File: src/rtl/regfile_pkg.sv
// Shared defaults and bus-slicing helpers for the scoreboarded register file.
package regfile_pkg;

  localparam int unsigned DefXlen     = 32;
  localparam int unsigned DefRegNum   = 32;
  localparam int unsigned DefAddrSize = 5;
  localparam int unsigned DefCntBits  = 2;

  // Low bit of port `port` inside a flattened bus of `width`-bit lanes.
  function automatic int unsigned slice_lo(input int unsigned port, input int unsigned width);
    return port * width;
  endfunction

endpackage

File: src/rtl/sb_counter.sv
// Saturating pending-write counter for one register: +inc, -dec, clamped to [0, 2^CntBits-1].
module sb_counter #(
  parameter int unsigned CntBits = 2,
  parameter int unsigned DecW    = 1
) (
  input  logic               clk,
  input  logic               rst,
  input  logic               inc,
  input  logic [DecW-1:0]    dec,
  input  logic               clear,
  output logic [CntBits-1:0] count,
  output logic               sat
);

  localparam int unsigned SumW = CntBits + DecW + 1;
  localparam logic [SumW-1:0] Max = SumW'((1 << CntBits) - 1);

  logic [CntBits-1:0] cnt_q, cnt_d;
  logic [SumW-1:0]    up, down;

  assign up   = SumW'(cnt_q) + SumW'(inc);
  assign down = SumW'(dec);

  always_comb begin
    cnt_d = cnt_q;
    if (clear) begin
      cnt_d = '0;
    end else if (up <= down) begin
      cnt_d = '0;
    end else if ((up - down) > Max) begin
      cnt_d = '1;
    end else begin
      cnt_d = CntBits'(up - down);
    end
  end

  always_ff @(posedge clk or posedge rst) begin
    if (rst) begin
      cnt_q <= '0;
    end else begin
      cnt_q <= cnt_d;
    end
  end

  assign count = cnt_q;
  assign sat   = (cnt_q == '1);

endmodule

File: src/rtl/regfile_sb.sv
// Multi-port register file with write-through bypass and a per-register
// pending-write scoreboard that stalls issue on RAW hazards and counter saturation.
module regfile_sb
  import regfile_pkg::*;
#(
  parameter int unsigned XLEN      = DefXlen,
  parameter int unsigned REG_NUM   = DefRegNum,
  parameter int unsigned ADDR_SIZE = DefAddrSize,
  parameter int unsigned RD_PORTS  = 2,
  parameter int unsigned WR_PORTS  = 1,
  parameter int unsigned CNT_BITS  = DefCntBits
) (
  input  logic                          clk,
  input  logic                          rst,
  input  logic [RD_PORTS*ADDR_SIZE-1:0] R_addr,
  input  logic [RD_PORTS-1:0]           R_use,
  output logic [RD_PORTS*XLEN-1:0]      R_data,
  input  logic [WR_PORTS-1:0]           WB_we,
  input  logic [WR_PORTS*ADDR_SIZE-1:0] WB_rd,
  input  logic [WR_PORTS*XLEN-1:0]      WB_data,
  input  logic                          I_valid,
  input  logic                          I_we,
  input  logic [ADDR_SIZE-1:0]          I_rd,
  input  logic                          flush,
  output logic                          I_stall,
  output logic [REG_NUM-1:0]            busy
);

  localparam int unsigned DecW = $clog2(WR_PORTS + 1);

  logic [XLEN-1:0]      regs_q  [REG_NUM];
  logic [ADDR_SIZE-1:0] wb_idx  [WR_PORTS];
  logic [XLEN-1:0]      wb_val  [WR_PORTS];
  logic [ADDR_SIZE-1:0] rd_idx  [RD_PORTS];
  logic [DecW-1:0]      hits    [REG_NUM];
  logic [CNT_BITS-1:0]  cnt     [REG_NUM];
  logic                 sat_a   [REG_NUM];
  logic                 inc_a   [REG_NUM];
  logic                 stall_raw;
  logic                 issue_fire;

  for (genvar w = 0; w < WR_PORTS; w++) begin : g_wb
    assign wb_idx[w] = WB_rd[slice_lo(w, ADDR_SIZE) +: ADDR_SIZE];
    assign wb_val[w] = WB_data[slice_lo(w, XLEN) +: XLEN];
  end

  // Number of writeback ports retiring each register this cycle.
  always_comb begin
    for (int r = 0; r < REG_NUM; r++) begin
      hits[r] = '0;
      for (int w = 0; w < WR_PORTS; w++) begin
        if (WB_we[w] && (wb_idx[w] == ADDR_SIZE'(r))) hits[r] = hits[r] + DecW'(1);
      end
    end
  end

  always_ff @(posedge clk or posedge rst) begin
    if (rst) begin
      for (int r = 0; r < REG_NUM; r++) regs_q[r] <= '0;
    end else begin
      // Later ports override earlier ones on a shared index.
      for (int w = 0; w < WR_PORTS; w++) begin
        if (WB_we[w] && (wb_idx[w] != '0)) regs_q[wb_idx[w]] <= wb_val[w];
      end
    end
  end

  for (genvar p = 0; p < RD_PORTS; p++) begin : g_rd
    logic [XLEN-1:0] val;
    assign rd_idx[p] = R_addr[slice_lo(p, ADDR_SIZE) +: ADDR_SIZE];
    always_comb begin
      val = regs_q[rd_idx[p]];
      for (int w = 0; w < WR_PORTS; w++) begin
        if (WB_we[w] && (wb_idx[w] == rd_idx[p])) val = wb_val[w];
      end
      if (rd_idx[p] == '0 || rst) val = '0;
    end
    assign R_data[slice_lo(p, XLEN) +: XLEN] = val;
  end

  always_comb begin
    stall_raw = 1'b0;
    for (int p = 0; p < RD_PORTS; p++) begin
      if (R_use[p] && (rd_idx[p] != '0) &&
          (32'(cnt[rd_idx[p]]) > 32'(hits[rd_idx[p]]))) stall_raw = 1'b1;
    end
    if (I_we && (I_rd != '0) && sat_a[I_rd] && (hits[I_rd] == '0)) stall_raw = 1'b1;
  end

  assign I_stall    = I_valid & ~rst & stall_raw;
  assign issue_fire = I_valid & I_we & ~I_stall & (I_rd != '0);

  assign cnt[0]   = '0;
  assign sat_a[0] = 1'b0;
  assign inc_a[0] = 1'b0;

  for (genvar r = 1; r < REG_NUM; r++) begin : g_cnt
    assign inc_a[r] = issue_fire & (I_rd == ADDR_SIZE'(r));
    sb_counter #(
      .CntBits (CNT_BITS),
      .DecW    (DecW)
    ) u_cnt (
      .clk   (clk),
      .rst   (rst),
      .inc   (inc_a[r]),
      .dec   (hits[r]),
      .clear (flush),
      .count (cnt[r]),
      .sat   (sat_a[r])
    );
  end

  always_comb begin
    busy = '0;
    for (int r = 0; r < REG_NUM; r++) busy[r] = (cnt[r] != '0);
  end

endmodule

File: config.mk
export PLATFORM = asap7
export DESIGN_NAME = regfile_sb
export DESIGN_NICKNAME = d
export VERILOG_FILES = /design/src/rtl/regfile_pkg.sv /design/src/rtl/sb_counter.sv /design/src/rtl/regfile_sb.sv
export SDC_FILE = /design/constraint.sdc
export NUM_CORES = 2
export LEC_CHECK = 0
export BUFFER_PORTS_ARGS = -buffer_cell BUFx2_ASAP7_75t_R
export CORE_ASPECT_RATIO = 0.6
export CORE_MARGIN = 1
export CORE_UTILIZATION = 55
export CORNER = BC
export DETAILED_ROUTE_END_ITERATION = 10
export PLACE_DENSITY = 0.75
export REMOVE_ABC_BUFFERS = 1
export SYNTH_ARGS = -nofsm -noshare
export SYNTH_HDL_FRONTEND = slang
export SYNTH_HIERARCHICAL = 1
export SYNTH_MINIMUM_KEEP_SIZE = 0
export SYNTH_SLANG_ARGS = --single-unit
File: constraint.sdc
# times in ps, capacitances in fF
create_clock -name clk -period 5640 [get_ports clk]
set_clock_uncertainty 10 [all_clocks]
set_input_delay 282 -clock clk [delete_from_list [all_inputs] [get_ports clk]]
set_output_delay 282 -clock clk [all_outputs]
set_load 1 [all_outputs]
==> results.cfg <==
[outcome]
status = finished, violations left
violations = slew limit

[detailed_routing]
wl_m3_mm = 15.4
dr.pass1.iters = 6
drt_iter0_markers = 3451
drt-total-wl_mm = 35.2
post_drt_wl_per_cell_microns = 3.81
drc = 0
wl_m4_mm = 8.72
wl_m2_mm = 9.93
viasPerCell = 9.52
via_count = 88172
ant_nets = 0

[clocking]
cts_setup_buffers = 0
clock_path_buffers = 3
cts_resized = 0
worstSkewPairLatency_ps = 82
cts_root_buf = BUFx16f
h-tree-depth = 2
clk_pin_slew_worst_paths_ps = 20
cts.sinks = 1054
ctsHoldBuffers = 0
cts_made_buffers = 51
cts_tree = done

[floorplanning]
dieArea_sq_um = 2090
start_util = 0.555
io_pins = 157
rows = 124
die_h_microns = 35.8
die_w_microns = 58.3
coreArea_sq_um = 1880

[logic_synthesis]
yosys_warnings = 63
ys_async_sr_fraction = 1.00
synth_ff_type = DFFASRHQNx1
synth.distinct_cells = 47
avgSynthCellArea_sq_um = 0.126
syn_area_sq_um = 1050
synth.ff_latch_count = 1054
synthCells = 8272
synth_seq_area_share = 0.382

[power]
irDropWorstVdd_mv = 0.455
p_leak_uw = 0.610
power_density_nw_per_um2 = 840

[setup_path]
required_ps = 5348
reg2regPathDepth = 12
crit_start = R_addr[0]
cp_max_fo = 84
arrival_ps = 943
worst-setup-path-type = primary input to output port
worst_setup_path_end_kind = output port
start_kind = primary input
timing.rr.start = g_cnt[8].u_cnt/count[1]$_DFF_PP0_
r2r_slack_ps = 5209

[timing]
hold_viol = 0
period_share = 0.219
fin_crit_ps = 1235
layout_setup_ws_ps = 4405
worstMarginPinSlew_ps = 322
setup_viol = 0
final-max-slew-violation-count = 7
setup_tns_ps = 0
slew_headroom = -0.00588
rsz0062_at_grt = no
fmax_ghz = 0.810

[placement]
place.gp.congestion = 0.619
place_inst = 9163
dp_hpwl_mm = 20.4
io_buffers = 155
place_ws_ps = 4564

[global_route]
grt_max_degree = 141
overflow = 0
grt_pass1_vias = 71935
grtUsageTotal = 0.195
grt_pass1_wl_mm = 48.6

[min_path]
hold_start = regs_q[870]$_DFFE_PP0P_
holdCritPathClass = flip-flop to flip-flop
whs_path_depth = 2

[job]
maxCapViolCount = 0

[layout]
final_layout_size_suffix_gt1_frac = 0.347
nNetsFinal = 8906
fillers = 9672
final_cell_mix = NAND2x1, OA21x2, DFFASRHQNx1, TIEHIx1, OA211x2
mostFrequentLayoutCell = NAND2x1
final_core_utilization = 0.583
n_antenna_cell = 0
fin_cells = 9257
syn_to_final_growth_pct = 5.05
layer usage:
metal,global-route usage,up-vias,part of all wire
M4,0.124,1081,0.25
M7,0,-,0.00011
M1,-,28246,-
M6,0.00298,6,0.0051
M2,0.447,47667,0.28
M3,0.360,11044,0.44
M5,0.0324,128,0.029
report_power, final:
part / switching [uW] / internal [uW]
logic: 138 / 160
registers: 45.3 / 329
clock network: 105 / 145
synthesized netlist by cell type, drive strengths merged (16+ instances only):
cell       number  share of area
OA21         1089           0.11
OR4            16         0.0016
AOI211         37         0.0062
AND3          194          0.016
AO21          457          0.039
OR3           538          0.045
DFFASRHQN    1054           0.38
OR2           411          0.034
TIEHI          32         0.0013
BUF           786          0.055
AOI21          33         0.0037
OAI21          18         0.0020
AO221          40         0.0056
INV           760          0.033
NOR2           74         0.0062
OA211         975           0.11
NAND2        1496           0.13
AND2           94         0.0079
AND4           66         0.0064
AO32           27         0.0030
worst paths after layout:
| path | to |
|---|---|
| worst max-delay path | R_data[22] |
| min in group asynchronous | g_cnt[15].u_cnt/count[0]$_DFF_PP0_ |
| worst min register to register | regs_q[870]$_DFFE_PP0P_ |
| worst max register to register | g_cnt[27].u_cnt/count[0]$_DFF_PP0_ |
| worst min-delay path | regs_q[870]$_DFFE_PP0P_ |
| max in group asynchronous | regs_q[460]$_DFFE_PP0P_ |
cell families after synthesis:
group / synth area share
AOI/OAI and AO/OA: 0.282
and+or+nand+nor: 0.245
other: 0.00138
buffers and inverters: 0.0882
DFF: 0.382
xor gates and xnor gates: 0.00153
worst max-delay path, cell delays in order:
cell and delay [ps]:
BUFx8 20, BUFx6f 41, BUFx6f 56, BUFx3 87, OA211x2 47, OR3x1 22, AND3x1 14, OR3x1 26
AND3x1 16, AO21x1 31, AND2x2 23, BUFx2 15
layout make-up:
class / instances / area [sq um] / share of cell area
Clock buffer: 81 / 27.2 / 0.0248
Clock inverter: 9 / 1.36 / 0.00123
Inverter: 760 / 34.5 / 0.0314
Multi-Input combinational cell: 5639 / 553 / 0.503
Sequential cell: 1054 / 400 / 0.364
Tap cell: 374 / 10.9 / 0.00993
Tie cell: 1055 / 46.1 / 0.0420
Timing Repair Buffer: 285 / 25.9 / 0.0236
state kept, by name, indices dropped and copies added, names as in the netlist:
register,cells
g_cnt.u_cnt/count,62
regs_q,992
per-stage QoR:
stage | hold slack, ps | instance area (sq um) | power (uW)
2_1_floorplan | 38.7 | 1030 | 642
3_3_place_gp | 40.5 | 1070 | 665
3_5_place_dp | 40.5 | 1070 | 669
4_1_cts | 41.1 | 1100 | 913
5_1_grt | 42.1 | 1100 | 939
6_report | 41.4 | 1100 | 923
(Power assumes the default switching activity.)
